--- src/rtl/lsu_pkg.sv ---
// Shared types and constants for the load/store unit: FSM encoding, funct3 size
// codes, access opcodes and the bus byte-enable width.
package lsu_pkg;

    localparam int BE_W = 4;

    typedef enum logic [1:0] {
        ST_IDLE = 2'd0,
        ST_BUSY = 2'd1,
        ST_DONE = 2'd2
    } lsu_state_t;

    typedef enum logic {
        OP_LOAD  = 1'b0,
        OP_STORE = 1'b1
    } lsu_op_t;

    localparam logic [2:0] F3_B  = 3'b000;
    localparam logic [2:0] F3_H  = 3'b001;
    localparam logic [2:0] F3_W  = 3'b010;
    localparam logic [2:0] F3_BU = 3'b100;
    localparam logic [2:0] F3_HU = 3'b101;

    // Unsigned variants exist only for loads.
    function automatic logic size_legal(input lsu_op_t op, input logic [2:0] f3);
        case (f3)
            F3_B, F3_H, F3_W: size_legal = 1'b1;
            F3_BU, F3_HU:     size_legal = (op == OP_LOAD);
            default:          size_legal = 1'b0;
        endcase
    endfunction

endpackage

--- src/rtl/lsu_align.sv ---
// Combinational lane logic: access legality, byte enables, store-data replication
// and load lane extraction with sign/zero extension.
module lsu_align
    import lsu_pkg::*;
(
    input  logic            op_store,
    input  logic [2:0]      req_size,
    input  logic [1:0]      req_addr,
    input  logic [31:0]     req_data,
    output logic            legal,
    output logic [BE_W-1:0] be,
    output logic [31:0]     wdata,
    input  logic [2:0]      ld_size,
    input  logic [1:0]      ld_addr,
    input  logic [31:0]     rdata,
    output logic [31:0]     ld_value
);

    logic        aligned;
    logic [31:0] shifted;
    lsu_op_t     op;

    assign op = op_store ? OP_STORE : OP_LOAD;

    always_comb begin
        // NOTE: every signal gets a default first so no path can infer a latch.
        aligned = 1'b0;
        be      = '0;
        wdata   = req_data;
        case (req_size[1:0])
            2'b00: begin
                aligned = 1'b1;
                be      = 4'b0001 << req_addr;
                wdata   = {4{req_data[7:0]}};
            end
            2'b01: begin
                aligned = ~req_addr[0];
                be      = 4'b0011 << {req_addr[1], 1'b0};
                wdata   = {2{req_data[15:0]}};
            end
            2'b10: begin
                aligned = (req_addr == 2'b00);
                be      = 4'b1111;
            end
            default: ;
        endcase
        legal = size_legal(op, req_size) && aligned;
    end

    // Bring the addressed lane down to bit 0, then extend.
    assign shifted = rdata >> {ld_addr, 3'b000};

    always_comb begin
        case (ld_size)
            F3_B:    ld_value = {{24{shifted[7]}}, shifted[7:0]};
            F3_H:    ld_value = {{16{shifted[15]}}, shifted[15:0]};
            F3_BU:   ld_value = {24'd0, shifted[7:0]};
            F3_HU:   ld_value = {16'd0, shifted[15:0]};
            default: ld_value = shifted;
        endcase
    end

endmodule

--- src/rtl/load_store_unit.sv ---
// Load/store unit: accepts one CPU memory access at a time, runs a single
// word-aligned bus transfer with ack timeout, and returns the extended load value.
module load_store_unit
    import lsu_pkg::*;
#(
    parameter int unsigned ACK_TIMEOUT = 255
) (
    input  logic            clk_w_i,
    input  logic            res_w_i_l,
    input  logic [31:0]     mem_addr_w_i,
    input  logic [31:0]     mem_data_w_i,
    input  logic            mem_wr_w_i_h,
    input  logic            mem_rd_w_i_h,
    input  logic [2:0]      mem_size_w_i,
    output logic [31:0]     ld_data_w_o,
    output logic            stall_w_o_h,
    output logic            misalign_w_o_h,
    output logic            err_w_o_h,
    output logic            bus_req_w_o_h,
    output logic            bus_we_w_o_h,
    output logic [31:0]     bus_addr_w_o,
    output logic [31:0]     bus_wdata_w_o,
    output logic [BE_W-1:0] bus_be_w_o,
    input  logic            bus_ack_w_i_h,
    input  logic [31:0]     bus_rdata_w_i
);

    localparam logic [7:0] TIMEOUT_LAST = 8'(ACK_TIMEOUT - 1);

    lsu_state_t      state, state_nxt;
    logic [2:0]      size_q;
    logic [1:0]      addr_lo_q;
    logic [7:0]      cnt_q;
    logic [31:0]     ld_data_q;
    logic            err_q;

    logic            req_any, legal, accept, ack_hit, timeout;
    logic [BE_W-1:0] req_be;
    logic [31:0]     req_wdata, ld_value;

    assign req_any = mem_rd_w_i_h | mem_wr_w_i_h;

    lsu_align u_align (
        .op_store (mem_wr_w_i_h),
        .req_size (mem_size_w_i),
        .req_addr (mem_addr_w_i[1:0]),
        .req_data (mem_data_w_i),
        .legal    (legal),
        .be       (req_be),
        .wdata    (req_wdata),
        .ld_size  (size_q),
        .ld_addr  (addr_lo_q),
        .rdata    (bus_rdata_w_i),
        .ld_value (ld_value)
    );

    assign accept  = (state == ST_IDLE) && req_any && legal;
    assign ack_hit = (state == ST_BUSY) && bus_ack_w_i_h;
    // An ack in the final allowed cycle wins over the timeout.
    assign timeout = (state == ST_BUSY) && !bus_ack_w_i_h && (cnt_q == TIMEOUT_LAST);

    always_comb begin
        state_nxt = state;
        case (state)
            ST_IDLE: if (accept) state_nxt = ST_BUSY;
            ST_BUSY: if (ack_hit || timeout) state_nxt = ST_DONE;
            default: state_nxt = ST_IDLE;
        endcase
    end

    // NOTE: sequential state uses non-blocking assignments so every register samples pre-edge values.
    always_ff @(posedge clk_w_i or negedge res_w_i_l) begin
        if (!res_w_i_l) begin
            state         <= ST_IDLE;
            size_q        <= '0;
            addr_lo_q     <= '0;
            cnt_q         <= '0;
            ld_data_q     <= '0;
            err_q         <= 1'b0;
            bus_we_w_o_h  <= 1'b0;
            bus_addr_w_o  <= '0;
            bus_wdata_w_o <= '0;
            bus_be_w_o    <= '0;
        end else begin
            state <= state_nxt;
            err_q <= timeout;
            if (accept) begin
                size_q        <= mem_size_w_i;
                addr_lo_q     <= mem_addr_w_i[1:0];
                cnt_q         <= '0;
                bus_we_w_o_h  <= mem_wr_w_i_h;
                bus_addr_w_o  <= {mem_addr_w_i[31:2], 2'b00};
                bus_wdata_w_o <= req_wdata;
                bus_be_w_o    <= req_be;
            end else if (state == ST_BUSY && !bus_ack_w_i_h) begin
                cnt_q <= cnt_q + 8'd1;
            end
            if (!bus_we_w_o_h) begin
                if (ack_hit)      ld_data_q <= ld_value;
                else if (timeout) ld_data_q <= '0;
            end
        end
    end

    assign stall_w_o_h    = accept || (state == ST_BUSY);
    assign misalign_w_o_h = (state == ST_IDLE) && req_any && !legal;
    assign bus_req_w_o_h  = (state == ST_BUSY);
    assign err_w_o_h      = err_q;
    assign ld_data_w_o    = ld_data_q;

endmodule

--- config.mk ---
export PLATFORM = asap7
export DESIGN_NAME = load_store_unit
export DESIGN_NICKNAME = d
export VERILOG_FILES = /design/src/rtl/lsu_pkg.sv /design/src/rtl/lsu_align.sv /design/src/rtl/load_store_unit.sv
export SDC_FILE = /design/constraint.sdc
export NUM_CORES = 1
export LEC_CHECK = 0
export BUFFER_PORTS_ARGS = -buffer_cell BUFx4_ASAP7_75t_R
export CAP_MARGIN = 20
export CORE_ASPECT_RATIO = 1.25
export CORE_UTILIZATION = 40
export CORNER = BC
export CTS_BUF_LIST = BUFx2_ASAP7_75t_R BUFx4_ASAP7_75t_R BUFx8_ASAP7_75t_R
export DETAILED_ROUTE_END_ITERATION = 16
export PLACE_DENSITY = 0.76
export SYNTH_ARGS = -nofsm -noshare
export SYNTH_HDL_FRONTEND = slang
export SYNTH_SLANG_ARGS = --single-unit
--- constraint.sdc ---
# times in ps, capacitances in fF
create_clock -name clk_w_i -period 230 [get_ports clk_w_i]
set_clock_uncertainty 10 [all_clocks]
set_input_delay 34.5 -clock clk_w_i [delete_from_list [all_inputs] [get_ports clk_w_i]]
set_output_delay 34.5 -clock clk_w_i [all_outputs]
set_load 2 [all_outputs]
==> results.cfg, run 1 <==
[global_routing]
grt_use_total = 0.0991
grt_max_degree = 43
gr-total-overflow = 0
grt_pass1_wl_um = 3650
grt_pass1_vias = 7172

[sta]
rsz0062_at_grt = no
worst_pin_slew_ps = 154
drv_slew = 0
fin_crit_sh = 0.976
hold_viol = 0
fin_crit_ps = 225
fmaxAchievable_mhz = 4450
finalSetupViolations = 0
max_slew_margin = 0.520
finalWorstSetupSlack_ps = 5.45
final.setup.tns_ps = 0

[route]
vias = 7762
wl_per_cell_um = 1.95
drt_wl_total_um = 2340
routed_via_density = 6.48
ant_nets = 0
dr.first_iter.drc_count = 180
dr.pass1.iters = 4
drc = 0

[synthesis]
ys_warn_count = 1
ys_types = 29
ys_seq_area_frac = 0.486
synthArstFlopShare = 1.00
avgSynthCellArea_um2 = 0.136
synth_area_um2 = 89.7
synth_flop_cell = DFFASRHQNx1
synth_cells = 661
ys_ff_latch = 115

[critical_path]
criticalPathCategory = register to register
path_delay_family = compound AO/OA/AOI/OAI gates
critPathSlowestCell = DFFASRHQNx1
path_max_fanout = 24
cp-end-kind = register
crit_chain = BUFx3 > OAI21x1 > AOI21x1 > AOI21x1 > BUFx3 > AO221x2
cp.arrival_ps = 256
slowest_delay_ps = 62
startpoint_type = register
crit_buf_inv = 2
crit_required_ps = 262

[clock_network]
clkSinkCount = 115
clk_path_buf_depth = 2
tritoncts = done
htreeDepth = 4
cts.reportedPaths.clkPinSlew_ps = 12
clock_latency_ps = 57
numCtsBuffers = 17
cts-root-buf = BUFx4

[power_and_ir_drop]
leakagePower_nw = 65.5
vdd_ir_drop_max_mv = 9.04
p_total_mw = 3.56
p_per_area_mw_per_mm2 = 27800

[cells_and_area]
drive_gt1_frac = 0.419
fillers = 1122
n_antenna_cell = 0
area_growth_pct = 43.1
nNetsFinal = 1166

[die]
die_x_um = 15.4
fp.dieH_um = 18.7
core_area_um2 = 220
core.rowCount = 61
die_area_um2 = 288
ios = 209
start_util = 0.408

[status]
outcome = finished clean

[hold_path]
worst_hold_path_type = input pin to register

[place]
dpl.hpwl_um = 1710
portBuffers = 206
gp_congestion = 0.571
dp_slack_ps = 12.6

[run]
drv_cap = 0
power breakdown:
group	leakage, nW	switching, mW	total (mW)	internal (mW)
sequential	13.1	0.133	1.20	1.07
combinational	49.2	0.775	1.67	0.898
clock	3.27	0.306	0.686	0.381
total	65.5	1.21	3.56	2.35
per-stage QoR:
step | utilization | instance area, um^2 | cells | hold slack, ps
after floorplan | - | 94.7 | 776 | 7.60
final | 0.584 | 128 | 1197 | 4.27
after global placement | 0.538 | 118 | 1082 | 28.4
after detailed placement | 0.538 | 118 | 1082 | 28.8
after CTS | 0.583 | 128 | 1193 | 0.186
after global routing | 0.584 | 128 | 1197 | 0.875
cell usage after synthesis (2+ instances only):
master         n  area [um^2]
OR2x2         12         1.05
OR4x1          4        0.408
NOR2x1         2        0.175
AO21x1        80         7.00
BUFx6f         3        0.437
INVx1        126         5.51
OAI21x1        4        0.467
OA211x2       45         5.25
AOI21x1       43         5.02
AO221x2       10         1.60
OR5x1          2        0.233
OA21x2        12         1.22
BUFx2         43         3.13
NAND2x1       48         4.20
AND3x1        62         5.42
AND2x2        21         1.84
AO221x1        7         1.02
OR3x1         12         1.05
DFFASRHQNx1  115         43.6
worst register-to-register path, stage by stage (launching register included):
cell	delay (ps)
DFFASRHQNx1	62
BUFx3	43
OAI21x1	25
AOI21x1	13
AOI21x1	9
BUFx3	22
AO221x2	25
state kept, by name, indices dropped and copies added, names as in the netlist:
register,flops
addr_lo_q,2
bus_addr_w_o,30
bus_be_w_o,4
bus_wdata_w_o,32
bus_we_w_o_h,1
cnt_q,8
err_w_o_h,1
ld_data_w_o,32
size_q,3
state,2
what timing repair did:
action | CTS | global route
setup buffers | 3 | 0
hold endpoints to repair | 115 | 5
resized for setup | 1 | 0
setup endpoints to repair | 2 | 2
pin swaps | 1 | 1
hold buffers | 76 | 5
layout make-up:
| type | instances | area (um^2) | area share |
|---|---|---|---|
| inverters | 127 | 5.57 | 0.0434 |
| clock inverters | 11 | 0.744 | 0.00580 |
| tie cells | 117 | 5.12 | 0.0399 |
| clock buffers | 21 | 3.30 | 0.0257 |
| multi-input cells | 370 | 36.8 | 0.287 |
| well taps | 122 | 3.56 | 0.0277 |
| repair buffers | 314 | 29.6 | 0.231 |
| flip-flops and latches | 115 | 43.6 | 0.340 |
cells by family (layout without fill, tap and decap cells):
logic type	Yosys count	in the layout	synth area share
other	2	117	0.000975
AO/OA/AOI/OAI	204	204	0.245
flip-flops	115	115	0.486
AND/OR/NAND/NOR	165	165	0.163
buffers and inverters	174	473	0.103
XOR/XNOR	1	1	0.00179
layer usage:
| layer | share of wire | GRT usage | routed length, um |
|---|---|---|---|
| M4 | 0.12 | 0.0449 | 289 |
| M6 | 0.0026 | 0.00212 | 6 |
| M3 | 0.49 | 0.201 | 1140 |
| M2 | 0.34 | 0.210 | 806 |
| M5 | 0.040 | 0.0290 | 94 |
| M7 | 0.00043 | 0 | 1 |
placed cells by master (no fill, tap or decap), drive strengths merged:
cell       Yosys  routed
AO22           1       1
AND2          21      21
BUF           47     335
TIEHI          1     115
AOI21         43      43
OR5            2       2
NAND2         49      49
AND3          62      62
AO32           1       1
OA211         45      45
AND5           1       1
OR3           12      12
TIELO          1       2
NOR2           2       2
OAI21          4       4
INV          127     138
OAI22          1       1
OR2           12      12
DFFASRHQN    115     115
OR4            4       4
AO221         17      17
AO21          80      80
OA21          12      12
XNOR2          1       1
final timing paths:
check                                               to                       start  depth (start not counted)  slack [ps]
max reg2reg                ld_data_w_o[16]$_DFFE_PN0P_    addr_lo_q[1]$_DFFE_PN0P_                          6           5
min in group asynchronous  ld_data_w_o[21]$_DFFE_PN0P_                   res_w_i_l                          5          19
min                        bus_addr_w_o[9]$_DFFE_PN0P_             mem_addr_w_i[9]                          4           4
min reg2reg                 ld_data_w_o[7]$_DFFE_PN0P_  ld_data_w_o[7]$_DFFE_PN0P_                          1          29
max                        ld_data_w_o[16]$_DFFE_PN0P_    addr_lo_q[1]$_DFFE_PN0P_                          6           5
max in group asynchronous   ld_data_w_o[1]$_DFFE_PN0P_                   res_w_i_l                          5         120
Power figures use the tool's default switching activity.
==> run 2: changes to the inputs <==
--- a/config.mk
+++ b/config.mk
@@ -12,7 +12,9 @@
 export CORNER = BC
 export CTS_BUF_LIST = BUFx2_ASAP7_75t_R BUFx4_ASAP7_75t_R BUFx8_ASAP7_75t_R
 export DETAILED_ROUTE_END_ITERATION = 16
-export PLACE_DENSITY = 0.76
+export PLACE_DENSITY = 0.75
 export SYNTH_ARGS = -nofsm -noshare
 export SYNTH_HDL_FRONTEND = slang
+export SYNTH_HIERARCHICAL = 1
+export SYNTH_MINIMUM_KEEP_SIZE = 0
 export SYNTH_SLANG_ARGS = --single-unit
==> run 2 against run 1 <==
  * The run now ends with setup timing unresolved
  * Sequential power decreased by 7%
  * Die area grew 3.3%
  * First-iteration DRC count is 20% higher
  * Wire length grew 4.4%
  * Global-route usage rose by 0.092 points
  * Sequential share of layout area shrank 0.34 points
  * Cell count up 1.8%
  * Design area increased by 1.0%
  * Area after synthesis increased by 3.7%
  * Count of clock-buffer cells in the layout up 1
==> results.cfg, run 2 <==
[critical_path]
startpoint_type = register
rrSetupSlack_ps = 11
criticalPathCategory = register to output port
cpMostUsedCell = BUFx6f
path_max_fanout = 2
cp-end-kind = output port
critPathSlowestCell = DFFASRHQNx1
path_delay_family = flip-flops
slowest_delay_ps = 44
crit_chain = OA211x2 > BUFx6f > AND2x4 > OR2x2 > BUFx6f
crit_buf_inv = 2
cp.arrival_ps = 192
crit_required_ps = 186

[synthesis]
synth_cells = 719
synth_top_area_frac = 0.469
synth_area_um2 = 93.0
synth_top_area_cell = DFFASRHQNx1
synthArstFlopShare = 1.00
synthMostInstantiatedCell = AO21x1
ys_seq_area_frac = 0.469
avgSynthCellArea_um2 = 0.129
ys_types = 31
synth_flop_cell = DFFASRHQNx1
synth_commonest_cells = AO21x1, INVx1, DFFASRHQNx1
synthTopCellsByArea = DFFASRHQNx1, AO21x1, AND3x1
ys_warn_count = 33
ys_ff_latch = 115

[sta]
final.setup.tns_ps = -9.58
max_slew_margin = 0.619
drv_slew = 0
fin_crit_ps = 236
finalSetupViolations = 2
hold_ws_ps = 5.49
finalWorstSetupSlack_ps = -6.37
hold_viol = 0
fmaxAchievable_mhz = 4230
fin_crit_sh = 1.03
worst_pin_slew_ps = 122
rsz0062_at_grt = yes

[status]
failed_checks = setup timing
outcome = finished with violations

[route]
vias = 7982
route.m3.wl_um = 1220
wl_per_cell_um = 2.00
drc = 0
drt_wl_total_um = 2440
dr.pass1.iters = 4
m4_length_um = 280
ant_nets = 0
m2Wirelength_um = 827
routed_via_density = 6.55
dr.first_iter.drc_count = 216

[clock_network]
tritoncts = done
clk_path_buf_depth = 2
cts-root-buf = BUFx4
numCtsBuffers = 17
clkSinkCount = 115
cts.reportedPaths.clkPinSlew_ps = 12
htreeDepth = 4
clock_latency_ps = 57

[die]
core.rowCount = 62
die_x_um = 15.6
die_area_um2 = 298
core_area_um2 = 228
ios = 209
fp.dieH_um = 19.0
start_util = 0.408

[power_and_ir_drop]
p_per_area_mw_per_mm2 = 28100
leakagePower_nw = 67.3
vdd_ir_drop_max_mv = 8.99

[cells_and_area]
drive_gt1_frac = 0.391
final_cell_mix = BUFx4, AO21x1, INVx1
design_area_um2 = 130
layout_commonest_cell = BUFx4
nNetsFinal = 1186
n_antenna_cell = 0
area_growth_pct = 39.3
final_core_util = 0.569

[place]
dpl.hpwl_um = 1770
gp_congestion = 0.570
portBuffers = 206
dp_slack_ps = 16.3
placed_cell_area_um2 = 120

[global_routing]
grt_max_degree = 37
gr-total-overflow = 0
grt_pass1_vias = 7455
grt_pass1_wl_um = 3810
grt_use_total = 0.100

[run]
drv_cap = 0

[hold_path]
worst_hold_path_type = input pin to register
run 2: cell types whose count changed in the layout (fill, tap and decap cells not counted), sizes merged, moves of 23 or more:
| cell | previous run | this run |
|---|---|---|
| AND3 | 62 | 85 |
| AND2 | 21 | 76 |
| AO21 | 80 | 150 |
| NAND2 | 49 | 5 |
| OA211 | 45 | 2 |
| AO32 | 1 | 32 |
| AOI21 | 43 | 2 |
run 2: worst paths after layout:
check	endpoint	start	cells after the start
setup / recovery	stall_w_o_h	state[0]$_DFFE_PN0P_	5
setup reg to reg	ld_data_w_o[30]$_DFFE_PN0P_	addr_lo_q[1]$_DFFE_PN0P_	7
min in group asynchronous	bus_wdata_w_o[22]$_DFFE_PN0P_	res_w_i_l	4
hold / removal	bus_addr_w_o[30]$_DFFE_PN0P_	mem_addr_w_i[30]	4
max in group asynchronous	bus_wdata_w_o[29]$_DFFE_PN0P_	res_w_i_l	5
hold reg to reg	ld_data_w_o[27]$_DFFE_PN0P_	ld_data_w_o[27]$_DFFE_PN0P_	2
run 2: what timing repair did:
action                                 CTS  global route
resized for setup                        7             2
gates cloned                             1             1
setup buffers                            6             3
pin swaps                                1             1
endpoints found under the hold margin   89             2
setup endpoints to repair                2             2
hold buffers                            48             2
run 2: cells by family after synthesis:
| family | count (synthesis) | synth area share |
|---|---|---|
| AOI/OAI and AO/OA | 216 | 0.222 |
| xor gates and xnor gates | 2 | 0.00345 |
| buffers and inverters | 184 | 0.110 |
| DFF | 115 | 0.469 |
| other | 2 | 0.000941 |
| and+or+nand+nor | 200 | 0.195 |
run 2: per-layer routing:
layer  global-route usage  up-vias  share of wire
M1                      -     3008              -
M2                  0.207     4307           0.34
M3                  0.202      543           0.50
M4                 0.0479      124           0.11
M5                 0.0335        0          0.047
M6                      0        0              0
M7                      0        -              0
run 2: area by class of cell:
| cell class | count | area (um^2) |
|---|---|---|
| flip-flops and latches | 115 | 43.6 |
| multi-input cells | 418 | 39.2 |
| clock buffers | 22 | 3.57 |
| inverters | 122 | 5.34 |
| fillers | 1205 | 98.2 |
| clock inverters | 10 | 0.685 |
| repair buffers | 291 | 28.5 |
| well taps | 124 | 3.62 |
| tie cells | 117 | 5.12 |
run 2: worst register-to-register path: cells and delay by family, from the launching register on:
kind	cells	stage delay [ps]
buffers and inverters	3	77
AO/OA/AOI/OAI	3	59
flip-flops	1	38
AND/OR/NAND/NOR	1	30
run 2: per-stage QoR:
step / cells / power [mW]
detailed placement: 1126 / 2.88
global placement: 1126 / 2.87
finish: 1219 / 3.64
floorplan: 834 / 2.26
global route: 1219 / 3.76
CTS: 1213 / 3.64
run 2: power by group:
| part | switching, mW | total [mW] | internal, mW |
|---|---|---|---|
| registers | 0.0866 | 1.12 | 1.03 |
| logic | 0.825 | 1.80 | 0.977 |
| clock network | 0.306 | 0.718 | 0.412 |
| total | 1.22 | 3.64 | 2.42 |
==> run 3: changes to the inputs <==
--- a/config.mk
+++ b/config.mk
@@ -7,7 +7,6 @@
 export LEC_CHECK = 0
 export BUFFER_PORTS_ARGS = -buffer_cell BUFx4_ASAP7_75t_R
 export CAP_MARGIN = 20
-export CORE_ASPECT_RATIO = 1.25
 export CORE_UTILIZATION = 40
 export CORNER = BC
 export CTS_BUF_LIST = BUFx2_ASAP7_75t_R BUFx4_ASAP7_75t_R BUFx8_ASAP7_75t_R
==> run 3 against run 2 <==
  * Global-route usage shrank 0.10 points
  * Combinational power hardly changed
  * Die area is 0.13% lower
  * Wire length increased by 0.66%
  * Sequential cell count is the same
  * Cell count decreased by 1.9%
  * The run still ends with setup timing unresolved
  * Critical path depth is 1 lower
  * Worst setup slack improved by 2.6 ps
  * Total power hardly changed
  * Highest routed layer unchanged
  * Via count fell by 0.71%
==> results.cfg, run 3 (same netlist as run 2, synthesis figures left out) <==
[status]
outcome = finished with violations
failed_checks = setup timing

[route]
wl_per_cell_um = 2.05
ant_nets = 0
drt_wl_total_um = 2460
m4_length_um = 345
dr.pass1.iters = 4
dr.first_iter.drc_count = 183
vias = 7925
m2Wirelength_um = 897
routed_via_density = 6.63
drc = 0
top_layer = M5
route.m3.wl_um = 1140

[clock_network]
htreeDepth = 4
clock_latency_ps = 58
numCtsBuffers = 17
clkSinkCount = 115
cts.reportedPaths.clkPinSlew_ps = 12
tritoncts = done
clk_path_buf_depth = 2
cts-root-buf = BUFx4

[cells_and_area]
area_growth_pct = 38.1
nNetsFinal = 1175
register_area_um2 = 43.6
final_cell_mix = BUFx4, AO21x1, INVx1
layout_commonest_cell = BUFx4
n_antenna_cell = 0
fillers = 1227
multi_input_area_um2 = 39.2
design_area_um2 = 128
drive_gt1_frac = 0.385

[die]
fp.dieH_um = 17.2
core_area_um2 = 229
start_util = 0.405
core.rowCount = 56
die_area_um2 = 297
ios = 209
die_x_um = 17.2

[sta]
fin_crit_ps = 234
fin_crit_sh = 1.02
max_slew_margin = 0.636
hold_viol = 0
final.setup.tns_ps = -3.81
rsz0062_at_grt = yes
finalSetupViolations = 1
drv_slew = 0
fmaxAchievable_mhz = 4280
worst_pin_slew_ps = 116
hold_ws_ps = 2.84
finalWorstSetupSlack_ps = -3.81

[global_routing]
grt_use_total = 0.0989
grt_pass1_wl_um = 3810
grt_pass1_vias = 7388
grt_max_degree = 67
gr-total-overflow = 0

[power_and_ir_drop]
vdd_ir_drop_max_mv = 8.50
p_total_mw = 3.63
p_per_area_mw_per_mm2 = 28300
leakagePower_nw = 66.7

[place]
portBuffers = 206
gp_congestion = 0.553
placed_cell_area_um2 = 120
dp_slack_ps = 17.6
dpl.hpwl_um = 1740

[critical_path]
rr_worst_depth = 5
criticalPathCategory = register to output port
rrSetupSlack_ps = 12
startpoint_type = register
path_max_fanout = 4
crit_required_ps = 186
cp.arrival_ps = 189
cp-end-kind = output port
crit-reg2reg-launch = state[1]$_DFFE_PN0P_
r2r_end = bus_addr_w_o[8]$_DFFE_PN0P_

[hold_path]
hold_path_end = err_w_o_h$_DFF_PN0_
worst_hold_path_type = input pin to register
hold_depth = 4
min_from = bus_ack_w_i_h

[run]
drv_cap = 0
==> run 3: critical path, stage by stage, from the launching register on <==
cell,delay (ps)
DFFASRHQNx1,49
OA211x2,37
AND2x4,16
OR2x2,16
BUFx6f,12
==> run 3: per-stage QoR <==
step                      instances   util
after global routing           1196  0.560
after floorplan                 834      -
after detailed placement       1113  0.523
final                          1196  0.560
after global placement         1113  0.523
after CTS                      1195  0.560
==> run 3: timing repair <==
| action | 4_1_cts | 5_1_grt |
|---|---|---|
| setup endpoints to repair | 2 | 2 |
| resized for setup | 7 | 0 |
| setup buffers | 4 | 1 |
| endpoints found under the hold margin | 87 | 0 |
| pin swaps | 1 | 0 |
| hold buffers | 46 | 0 |
==> run 3: metal layers <==
metal,vias to the layer above,global-route usage
M4,95,0.0573
M3,582,0.184
M6,0,0
M7,-,0
M2,4262,0.224
M5,0,0.0241
M1,2986,-
==> run 3: worst max-delay path by stage <==
stage / cells after the start / slack (ps) / end / start
2_1_floorplan: 7 / 12 / misalign_w_o_h / mem_size_w_i[0]
3_3_place_gp: 7 / 21 / ld_data_w_o[30]$_DFFE_PN0P_ / addr_lo_q[1]$_DFFE_PN0P_
3_5_place_dp: 7 / 18 / ld_data_w_o[22]$_DFFE_PN0P_ / addr_lo_q[1]$_DFFE_PN0P_
4_1_cts: 4 / -7 / stall_w_o_h / state[1]$_DFFE_PN0P_
5_1_grt: 4 / -10 / stall_w_o_h / state[1]$_DFFE_PN0P_
6_report: 4 / -4 / stall_w_o_h / state[1]$_DFFE_PN0P_
==> run 3: where the power goes <==
group          internal, mW  switching, mW
Combinational         0.958          0.816
Clock                 0.388          0.354
Sequential             1.03         0.0874
Total                  2.38           1.26
==> run 3: final cells by class <==
| type | instances | area share |
|---|---|---|
| flip-flops and latches | 115 | 0.339 |
| clock inverters | 13 | 0.0109 |
| tie cells | 117 | 0.0398 |
| inverters | 122 | 0.0415 |
| multi-input cells | 418 | 0.305 |
| well taps | 112 | 0.0254 |
| clock buffers | 19 | 0.0245 |
| repair buffers | 280 | 0.214 |
